--- config.mk ---
export PLATFORM = asap7
export DESIGN_NAME = tt_hsig_host
export DESIGN_NICKNAME = d
export VERILOG_FILES = /design/src/rtl/tt_hsig_pkg.sv /design/src/rtl/tt_hsig_clkgen.sv /design/src/rtl/tt_hsig_host.sv
export SDC_FILE = /design/constraint.sdc
export NUM_CORES = 1
export LEC_CHECK = 0
export BUFFER_PORTS_ARGS = -buffer_cell BUFx2_ASAP7_75t_R
export CAP_MARGIN = 20
export CORE_MARGIN = 1.5
export CORE_UTILIZATION = 55
export CORNER = TC
export DETAILED_ROUTE_END_ITERATION = 8
export GPL_TIMING_DRIVEN = 1
export PLACE_DENSITY = 0.78
export SETUP_SLACK_MARGIN = 2.0
export SYNTH_ARGS = -nofsm -noshare
export SYNTH_HDL_FRONTEND = slang
export SYNTH_SLANG_ARGS = --single-unit
--- constraint.sdc ---
# times in ps, capacitances in fF
create_clock -name clk -period 760 [get_ports clk]
set_input_delay 114 -clock clk [delete_from_list [all_inputs] [get_ports clk]]
set_output_delay 114 -clock clk [all_outputs]
set_load 2 [all_outputs]
--- src/rtl/tt_hsig_pkg.sv ---
// rtl/tt_hsig_pkg.sv - shared state encoding, link constants and frame-length helpers for the hsig host
package tt_hsig_pkg;

   typedef enum logic [2:0] {
      IDLE,
      CMD,
      TURN,
      RESP,
      DONE
   } hsig_state_e;

   localparam logic START_BIT = 1'b1;
   localparam logic ACK_OK    = 1'b1;

   function automatic int cmd_bits(input int addr_w, input int data_w, input bit write, input int par);
      return 2 + addr_w + (write ? data_w : 0) + par;
   endfunction

   function automatic int rsp_bits(input int data_w, input bit write, input int par);
      return 1 + (write ? 0 : data_w) + par;
   endfunction

   function automatic int frame_bits(input int addr_w, input int data_w, input int turn_bits,
                                     input bit write, input int par);
      return cmd_bits(addr_w, data_w, write, par) + turn_bits + rsp_bits(data_w, write, par);
   endfunction

endpackage

--- src/rtl/tt_hsig_clkgen.sv ---
// rtl/tt_hsig_clkgen.sv - hclk phase counter with drive (first low cycle) and sample (last high cycle) strobes
module tt_hsig_clkgen
   import tt_hsig_pkg::*;
#(
   parameter int CLK_DIV = 4
) (
   input  logic clk,
   input  logic rst,
   input  logic en_i,
   output logic hclk_o,
   output logic drive_stb_o,
   output logic sample_stb_o
);

   localparam int            PW      = $clog2(CLK_DIV);
   localparam logic [PW-1:0] PH_LAST = PW'(CLK_DIV - 1);

   logic [PW-1:0] ph_q, ph_d;
   logic          hi_q, hi_d;

   // Disabled counter parks at the start of a low phase so the next frame begins cleanly.
   always_comb begin
      ph_d = ph_q;
      hi_d = hi_q;
      if (!en_i) begin
         ph_d = '0;
         hi_d = 1'b0;
      end else if (ph_q == PH_LAST) begin
         ph_d = '0;
         hi_d = ~hi_q;
      end else begin
         ph_d = ph_q + PW'(1);
      end
   end

   always_ff @(posedge clk) begin
      if (rst) begin
         ph_q <= '0;
         hi_q <= 1'b0;
      end else begin
         ph_q <= ph_d;
         hi_q <= hi_d;
      end
   end

   assign hclk_o       = hi_q;
   assign drive_stb_o  = en_i & ~hi_q & (ph_q == '0);
   assign sample_stb_o = en_i & hi_q & (ph_q == PH_LAST);

endmodule

--- src/rtl/tt_hsig_host.sv ---
// rtl/tt_hsig_host.sv - per-tile serial control link master; optional HSIG_PARITY_EN adds even-parity bits
module tt_hsig_host
   import tt_hsig_pkg::*;
#(
   parameter int CLK_DIV   = 4,
   parameter int ADDR_W    = 5,
   parameter int DATA_W    = 8,
   parameter int TURN_BITS = 2
) (
   input  logic              clk,
   input  logic              rst,
   input  logic              req_valid,
   output logic              req_ready,
   input  logic              req_write,
   input  logic [ADDR_W-1:0] req_addr,
   input  logic [DATA_W-1:0] req_wdata,
   output logic              rsp_valid,
   output logic [DATA_W-1:0] rsp_rdata,
   output logic              rsp_err,
   output logic              hclk_A,
   output logic              hclk_OE,
   output logic              hsig_A,
   output logic              hsig_OE,
   output logic              hsig_IE,
   output logic              hsig_PD,
   input  logic              hsig_Y
);

`ifdef HSIG_PARITY_EN
   localparam int PAR = 1;
`else
   localparam int PAR = 0;
`endif
   localparam int CMD_W     = 2 + ADDR_W + DATA_W + PAR;
   localparam int WR_CMD    = cmd_bits(ADDR_W, DATA_W, 1'b1, PAR);
   localparam int RD_CMD    = cmd_bits(ADDR_W, DATA_W, 1'b0, PAR);
   localparam int WR_RSP    = rsp_bits(DATA_W, 1'b1, PAR);
   localparam int RD_RSP    = rsp_bits(DATA_W, 1'b0, PAR);
   localparam int WR_FRAME  = frame_bits(ADDR_W, DATA_W, TURN_BITS, 1'b1, PAR);
   localparam int RD_FRAME  = frame_bits(ADDR_W, DATA_W, TURN_BITS, 1'b0, PAR);
   localparam int FRAME_MAX = (WR_FRAME > RD_FRAME) ? WR_FRAME : RD_FRAME;
   localparam int BW        = $clog2(FRAME_MAX + 1);

   hsig_state_e       state_q, state_d;
   logic              xfer, clk_en, drive_stb, sample_stb;
   logic              wr_q, ack_q, ack_d, err_q, err_d, hclk_oe_q;
   logic [BW-1:0]     bit_q, cmd_end, turn_end, rsp_end;
   logic [CMD_W-1:0]  cmd_q, cmd_load;
   logic [DATA_W-1:0] data_q, data_d, rdata_q;
   logic              is_ack, is_data, cmd_last, turn_last, rsp_last;
`ifdef HSIG_PARITY_EN
   logic              par_q, par_d, cmd_par;
`endif

   tt_hsig_clkgen #(.CLK_DIV(CLK_DIV)) u_clkgen (
      .clk          (clk),
      .rst          (rst),
      .en_i         (clk_en),
      .hclk_o       (hclk_A),
      .drive_stb_o  (drive_stb),
      .sample_stb_o (sample_stb)
   );

   assign xfer = req_valid & req_ready;

   // bit_q counts bits begun, so at a sample strobe it holds the 1-based index of the current bit.
   always_comb begin
      cmd_end   = wr_q ? BW'(WR_CMD) : BW'(RD_CMD);
      turn_end  = cmd_end + BW'(TURN_BITS);
      rsp_end   = turn_end + (wr_q ? BW'(WR_RSP) : BW'(RD_RSP));
      is_ack    = (bit_q == turn_end + BW'(1));
      is_data   = !wr_q && (bit_q > turn_end + BW'(1)) && (bit_q <= turn_end + BW'(1 + DATA_W));
      cmd_last  = sample_stb && (state_q == CMD)  && (bit_q == cmd_end);
      turn_last = sample_stb && (state_q == TURN) && (bit_q == turn_end);
      rsp_last  = sample_stb && (state_q == RESP) && (bit_q == rsp_end);
      ack_d     = is_ack  ? hsig_Y : ack_q;
      data_d    = is_data ? {data_q[DATA_W-2:0], hsig_Y} : data_q;
`ifdef HSIG_PARITY_EN
      par_d     = par_q ^ hsig_Y;
      err_d     = (ack_d != ACK_OK) | par_d;
`else
      err_d     = (ack_d != ACK_OK);
`endif
   end

`ifdef HSIG_PARITY_EN
   // Reads carry the parity bit straight after the address; the unused data slots trail as zeros.
   always_comb begin
      cmd_par  = ^{req_write, req_addr, (req_write ? req_wdata : {DATA_W{1'b0}})};
      cmd_load = req_write ? {START_BIT, 1'b1, req_addr, req_wdata, cmd_par}
                           : {START_BIT, 1'b0, req_addr, cmd_par, {DATA_W{1'b0}}};
   end
`else
   always_comb begin
      cmd_load = req_write ? {START_BIT, 1'b1, req_addr, req_wdata}
                           : {START_BIT, 1'b0, req_addr, {DATA_W{1'b0}}};
   end
`endif

   always_ff @(posedge clk) begin
      if (rst) begin
         state_q <= IDLE;
      end else begin
         state_q <= state_d;
      end
   end

   always_comb begin
      state_d = state_q;
      case (state_q)
         IDLE:    if (xfer)      state_d = CMD;
         CMD:     if (cmd_last)  state_d = TURN;
         TURN:    if (turn_last) state_d = RESP;
         RESP:    if (rsp_last)  state_d = DONE;
         DONE:                   state_d = IDLE;
         default:                state_d = IDLE;
      endcase
   end

   always_comb begin
      req_ready = 1'b0;
      rsp_valid = 1'b0;
      hsig_OE   = 1'b0;
      hsig_A    = 1'b0;
      clk_en    = 1'b0;
      case (state_q)
         IDLE: req_ready = 1'b1;
         CMD: begin
            clk_en  = 1'b1;
            hsig_OE = 1'b1;
            hsig_A  = cmd_q[CMD_W-1];
         end
         TURN:    clk_en    = 1'b1;
         RESP:    clk_en    = 1'b1;
         DONE:    rsp_valid = 1'b1;
         default: ;
      endcase
   end

   always_ff @(posedge clk) begin
      if (rst) begin
         wr_q    <= 1'b0;
         bit_q   <= '0;
         cmd_q   <= '0;
         data_q  <= '0;
         ack_q   <= 1'b0;
         rdata_q <= '0;
         err_q   <= 1'b0;
`ifdef HSIG_PARITY_EN
         par_q   <= 1'b0;
`endif
      end else if (xfer) begin
         wr_q    <= req_write;
         bit_q   <= '0;
         cmd_q   <= cmd_load;
         data_q  <= '0;
         ack_q   <= 1'b0;
`ifdef HSIG_PARITY_EN
         par_q   <= 1'b0;
`endif
      end else begin
         if (drive_stb) bit_q <= bit_q + BW'(1);
         if (sample_stb && state_q == CMD) cmd_q <= cmd_q << 1;
         if (sample_stb && state_q == RESP) begin
            ack_q  <= ack_d;
            data_q <= data_d;
`ifdef HSIG_PARITY_EN
            par_q  <= par_d;
`endif
         end
         if (rsp_last) begin
            rdata_q <= wr_q ? {DATA_W{1'b0}} : data_d;
            err_q   <= err_d;
         end
      end
   end

   always_ff @(posedge clk) begin
      if (rst) hclk_oe_q <= 1'b1;
   end

   assign rsp_rdata = rdata_q;
   assign rsp_err   = err_q;
   assign hclk_OE   = hclk_oe_q;
   assign hsig_IE   = 1'b1;
   assign hsig_PD   = 1'b1;

endmodule

* Word level (Yosys, flattened, before mapping)
Index checks and enable logic that the tools add are counted.
Word-level totals: flip-flop bits (word level) 45
Cells by class: eq/ne operators 13, bitwise logic cells 9, mux-type cells 18, order comparisons 2, $add $sub $neg 6, reduce and logical (&&, ||, !) cells 18
Operators with widths (count):
- $mux 15 | 2
- $mux 8 | 2
- $eq 5x5->1 | 3
- $mux 14 | 1
- $mux 3 | 4
- $pmux 3 s4 | 1
- $add 5x1->5 const B | 2
- $logic_and 1x1->1 | 8
- $mux 4 | 2
- $ne 2x2->1 const B | 4
- $eq 3x2->1 const B | 2
- $mux 1 | 6
- $reduce_or 3->1 | 2
- $add 4x2->5 const B | 1
- $add 5x4->5 | 1
- $add 5x4->5 const B | 1
- $and 1x1->1 | 5
- $eq 5x4->1 | 1
- $gt 5x5->1 | 1
- $le 5x5->1 | 1
- $not 1->1 | 4
- $reduce_and 4->1 | 1
- $reduce_or 2->1 | 2
- $eq 3x1->1 const B | 1
- 8 further kinds | 8

* Depth between registers and ports, before layout
Gate-level depths: netlist of run 1.
word-level depth 9, mapped depth 7

* Cells and area by module
A second synthesis of run 1 with hierarchy kept.
Unflattened totals: cell total of the unflattened synthesis 254, area total of the unflattened synthesis 32.878 um2
Modules (own cells, without submodules):
- tt_hsig_host | seq. area each 11.956 um2, area each 30.939 um2, times used 1, cells each 240
- tt_hsig_clkgen | seq. area each 0.875 um2, area each 1.939 um2, times used 1, cells each 14

* Least setup slack after synthesis of run 1
OpenSTA, ideal clock, no wires.
kind input-to-reg, start input port req_valid, end register data_q[7], arrival 286.7 ps, library setup time 8.5 ps, buffers on the path 1, cell stages on the path 5, required time 751.5 ps, setup slack 464.7 ps, cell sequence AND4x1 > BUFx2 > NOR2x1 > NAND2x1 > OAI22x1
Between the ends: cells in the longest elaborated chain, start to end 2
Ends and longest elaborated chain:
- start, declared | RTL line tt_hsig_host.sv:12 | input logic req_valid,
- $and 1x1->1 | RTL line tt_hsig_host.sv:64 | assign xfer = req_valid & req_ready;
- $reduce_or 2->1 (no source line)
- end signal, assigned | RTL line tt_hsig_host.sv:166 | data_q <= data_d;
- end, declared | RTL line tt_hsig_host.sv:49 | logic [DATA_W-1:0] data_q, data_d, rdata_q;
No other way between the ends. A chain may end at the register's enable or synchronous reset.

* Final worst setup path of run 1
start register state_q[0], end output port hsig_A
Between the ends: cells in the longest elaborated chain, start to end 2
Ends and longest elaborated chain:
- start, declared | RTL line tt_hsig_host.sv:44 | hsig_state_e state_q, state_d;
- start signal, assigned | RTL line tt_hsig_host.sv:104 | state_q <= state_d;
- $eq 3x1->1 | RTL line tt_hsig_host.sv:126 | case (state_q)
- $mux 1 | RTL line tt_hsig_host.sv:126
- end, declared | RTL line tt_hsig_host.sv:22 | output logic hsig_A,
No other way between the ends.

==> impl_metrics.ini, run 1 <==
[run_status]
outcome = finished, final reports clean

[critical_path]
ff2ff_setup_slack_ps = 408
cp-start-kind = flop
crit_type = reg -> out
worst_r2r_endpoint = cmd_q[5]
reg2reg_from = state_q[2]
cp_max_fo = 8
crit_path_end_kind = primary output
cp_data_required_time_ps = 646
worstPathArrival_ps = 254
reg2reg_depth = 5

[yosys]
seq_area_frac_synth_pct = 39.0
yosys.cell_types.count = 34
synth_top_cell_by_area = DFFHQNx1
avgSynthCellArea_um2 = 0.130
ys_seq_elements = 45
yosys.area.top_type_share_pct = 39.0
synthTopCellsByArea = DFFHQNx1, AND2x2, OAI22x1
syn-cell-area_um2 = 33.7
postSynthCellCount = 258
ys_warn_count = 1

[pwr]
p_leak_nw = 33.0
max-vdd-ir-drop_uv = 1320
power.total_mw = 0.136
p_per_area_mw_per_mm2 = 3660

[routing]
ant_nets = 0
vias_per_cell = 6.75
routed-wl-m3_um = 249
wl_m2_um = 234
routed_wl_um = 554
wl_per_cell_um = 1.64
top_layer = M5
routed-via-count = 2276
drt_iter0_markers = 43
dr.pass1.iters = 3
route.detailed.drc = 0
wl_m4_um = 55

[die]
dieHeight_um = 10.8
io_pins = 35
coreArea_um2 = 58.8
die-area_um2 = 117
rows = 28
die_w_um = 10.8
start_util_pct = 57.2

[layout]
final_net_count = 298
drive_above_1_share_pct = 37.0
final_common_cell = DFFHQNx1
nFillCells = 335
most-common-layout-cells = DFFHQNx1, BUFx2, INVx1
syn2layout_area_growth_pct = 10.6
n_antenna_cell = 0
final_area_um2 = 37.2

[place]
place_congestion = 0.517
detailedPlacementHpwl_um = 408
io_buffers = 31
placed_area_um2 = 36.2

[timing]
fmax_mhz = 2720
slew_headroom_pct = 66.6
tightest_slew_ps = 107
rsz0062_at_grt = no
skew_ps = 6.73
hold_violations = 0
tns_ps = 0
finalSetupViolations = 0
finalMaxSlewViolations = 0
min_period_over_period_pct = 48.4
period_needed_ps = 368

[clock_tree]
post_cts_resized = 0
cts_root_buffer = BUFx2
cts_buffers = 5
hold_buffers = 0
clk_pin_slew_ps = 47
postCtsSetupBuffers = 0
clockBufferDepth = 2
clock-sinks = 45
htreeDepth = 2
tritoncts = done
clk_latency_ps = 59

[worst_hold_path]
holdCritStartpoint = rsp_rdata[7]
hold_path_depth = 1
whs_endpoint = rsp_rdata[7]
worstHoldPathType = reg -> reg

[flow_run]
drv_cap = 0

[global_routing]
grt_util_all_layers_pct = 6.05
grt_max_degree = 17
grt_overflow_total = 0
grt_pass1_vias = 2097
grt_pass1_wl_um = 923
[cells by family (layout without fill, tap and decap cells)]
group	count (synthesis)	in the layout	synth area share (%)
buf+inv	52	73	8.71
simple gates	76	76	21.6
flops	45	45	39.0
other cells	1	3	0.130
xor+xnor	5	5	2.38
compound gates	79	79	28.2
[layer usage]
metal	vias up	GRT usage [%]
M2	1184	13.7
M3	139	11.4
M6	0	0
M4	22	2.66
M1	931	-
M7	-	0
M5	0	1.76
[worst max path at each step]
stage | start | end | slack, ps | depth (start not counted)
2_1_floorplan | req_valid | data_q[7] | 465 | 5
3_3_place_gp | req_valid | cmd_q[5] | 384 | 6
3_5_place_dp | req_valid | cmd_q[5] | 380 | 6
4_1_cts | state_q[0] | hsig_A | 393 | 4
5_1_grt | state_q[0] | hsig_A | 384 | 4
6_report | state_q[0] | hsig_A | 392 | 4
[sequential cells by signal (all words and copies together), names as in the netlist]
name	count
u_clkgen.ph_q	2
data_q	8
rsp_rdata	8
wr_q	1
rsp_err	1
cmd_q	15
bit_q	5
state_q	3
ack_q	1
u_clkgen.hclk_o	1
[synth_stat cells]
cell type and number:
AND2x2 26, AND3x1 9, AND4x1 4, AND5x1 1
AO21x1 10, AO221x1 3, AO22x1 7, AO32x1 1
AOI21x1 11, AOI221x1 1, BUFx2 13, BUFx3 4
BUFx6f 1, DFFHQNx1 45, INVx1 34, NAND2x1 13
NAND2x2 1, NAND3x1 1, NOR2x1 5, NOR3x1 2
OA211x2 16, OA21x2 11, OAI21x1 4, OAI22x1 15
OR2x2 2, OR2x6 1, OR3x1 4, OR4x1 3
OR4x2 2, OR5x1 1, OR5x2 1, TIEHIx1 1
XNOR2x2 3, XOR2x2 2
[critical path, stage by stage, from the launching register on]
cell and delay (ps):
DFFHQNx1 82, INVx1 35, AND3x1 34, AND2x2 22
BUFx2 20
[through the flow]
stage                     instances  utilization (%)  setup WS, ps  hold slack (ps)
after global routing            337             63.3           384             52.6
after CTS                       337             63.3           393             51.7
final                           337             63.3           392             51.2
after global placement          329             61.6           384             52.1
after detailed placement        329             61.6           380             52.4
after floorplan                 260                -           465             50.4
[layout make-up]
cell class	instances	area, um^2	share of cell area [%]
multi-input combinational	160	17.6	47.2
sequential	45	13.1	35.3
timing repair buffer	31	2.26	6.07
tap	56	1.63	4.39
inverter	34	1.49	4.00
clock buffer	6	0.802	2.15
clock inverter	2	0.233	0.627
tie	3	0.131	0.353
[where the power goes]
part / internal (mW) / switching, mW / leakage [nW]
Sequential: 0.0718 / 0.00216 / 9.96
Combinational: 0.00732 / 0.00688 / 21.7
Clock: 0.0217 / 0.0265 / 1.36
No activity file was read; power rests on OpenSTA's default activity.
==> run 2: changes to the inputs <==
CORE_UTILIZATION = 52   (was 55)
PLACE_DENSITY = 0.77   (was 0.78)
clock period = 297 ps   (was 760 ps; I/O delays follow)
==> run 2 against run 1 <==
  * Sequential share of layout area down 1.1 points
  * Global-route usage is 0.11 points lower
  * Register-to-register slack got worse by 400 ps
  * Via count increased by 1.9%
  * Combinational power rose to 2.9 times the previous value
  * Sequential power increased to 2.5 times the previous value
  * Setup slack got worse by 380 ps
  * Non-clock buffer count increased by 16
  * Design area is 3.3% higher
  * Sequential cell count unchanged
  * Count of clock-buffer cells in the layout increased by 1
  * Largest power group unchanged
==> impl_metrics.ini, run 2 (synthesized netlist as in run 1, its figures left out) <==
[clock_tree]
clock-sinks = 45
htreeDepth = 2
clk_latency_ps = 56
tritoncts = done
clk_pin_slew_ps = 41
hold_buffers = 0
cts_buffers = 5
clockBufferDepth = 2
cts_root_buffer = BUFx2

[timing]
slew_headroom_pct = 72.0
fmax_mhz = 3510
finalMaxSlewViolations = 0
tightest_slew_ps = 89.6
tns_ps = 0
hold_violations = 0
rsz0062_at_grt = no
min_period_over_period_pct = 95.8
skew_ps = 6.21
finalSetupViolations = 0
period_needed_ps = 285

[layout]
most-common-layout-cells = DFFHQNx1, BUFx2, INVx1
largest_register_ffs = 15
syn2layout_area_growth_pct = 14.3
largest-register = cmd_q
nFillCells = 335
drive_above_1_share_pct = 41.4
n_antenna_cell = 0
final_common_cell = DFFHQNx1
final_net_count = 314

[critical_path]
crit_type = reg -> reg
crit_path_end_kind = flop
cp_data_required_time_ps = 337
cp_max_fo = 8
worstPathArrival_ps = 325
cp-start-kind = flop

[global_routing]
grt_max_degree = 15
grt_util_all_layers_pct = 5.95
grt_pass1_vias = 2164
grt_pass1_wl_um = 961
grt_overflow_total = 0

[die]
dieHeight_um = 11.0
rows = 29
io_pins = 35
die_w_um = 11.0
coreArea_um2 = 62.6
die-area_um2 = 122
start_util_pct = 53.8

[routing]
routed-via-count = 2320
drt_iter0_markers = 65
route.detailed.drc = 0
dr.pass1.iters = 2
routed_wl_um = 582
vias_per_cell = 6.54
ant_nets = 0
wl_per_cell_um = 1.64

[flow_run]
drv_cap = 0

[pwr]
p_leak_nw = 35.4
max-vdd-ir-drop_uv = 2540
power.total_mw = 0.314
p_per_area_mw_per_mm2 = 8170

[place]
place_congestion = 0.525
detailedPlacementHpwl_um = 460
io_buffers = 31

[run_status]
outcome = finished, final reports clean

[worst_hold_path]
worstHoldPathType = in -> reg
run 2: cell count changes in the layout (fill, tap and decap cells not counted), sizes merged:
cell,change
BUF,+17
INV,-1
run 2: path summary, 6_finish.rpt:
path	end	slack, ps	cells past startpoint	from
worst min-delay path	cmd_q[11]	23	3	req_addr[3]
worst max-delay path	rsp_rdata[7]	12	5	u_clkgen.hclk_o
worst min register to register	rsp_rdata[3]	51	1	rsp_rdata[3]
worst max register to register	rsp_rdata[7]	12	5	u_clkgen.hclk_o
run 2: report_power, final:
group | internal (mW) | leakage, nW | switching [mW]
combinational | 0.0213 | 24.7 | 0.0204
clock | 0.0280 | 0.622 | 0.0571
sequential | 0.184 | 10.0 | 0.00351
total | 0.233 | 35.4 | 0.0811
run 2: what timing repair did:
action	4_1_cts	5_1_grt
setup buffers	0	1
pin swaps	0	0
gates resized for setup	1	2
setup endpoints to repair	1	9
run 2: critical path: stages (launching register included):
cell,delay [ps]
DFFHQNx1,61
OR3x1,38
OR4x2,50
OR2x6,31
OR3x1,60
OAI22x1,24
run 2: metrics by stage:
stage	cell area, um^2	setup slack [ps]	cells	util, %	hold WS, ps
after floorplan	33.7	11.8	260	-	50.4
after global placement	37.6	22.0	346	60.0	52.2
after detailed placement	37.6	15.8	346	60.0	52.6
after CTS	38.2	4.03	354	61.0	21.6
after global routing	38.5	4.67	355	61.5	19.0
final	38.5	12.4	355	61.5	22.5
run 2: layer usage:
layer | vias up | track usage [%] | routed length (um)
M7 | - | 0 | 0
M6 | 0 | 0 | 0
M5 | 0 | 2.09 | 22
M4 | 23 | 2.25 | 49
M3 | 123 | 11.5 | 279
M2 | 1211 | 13.2 | 230
M1 | 963 | - | -
run 2: cell type report:
type / count / area, um^2 / area share [%]
clock buffers: 7 / 0.554 / 1.44
clock inverters: 1 / 0.0729 / 0.190
inverters: 34 / 1.49 / 3.87
multi-input cells: 160 / 17.7 / 45.9
flip-flops and latches: 45 / 13.1 / 34.2
well taps: 58 / 1.69 / 4.40
tie cells: 3 / 0.131 / 0.341
repair buffers: 47 / 3.72 / 9.67
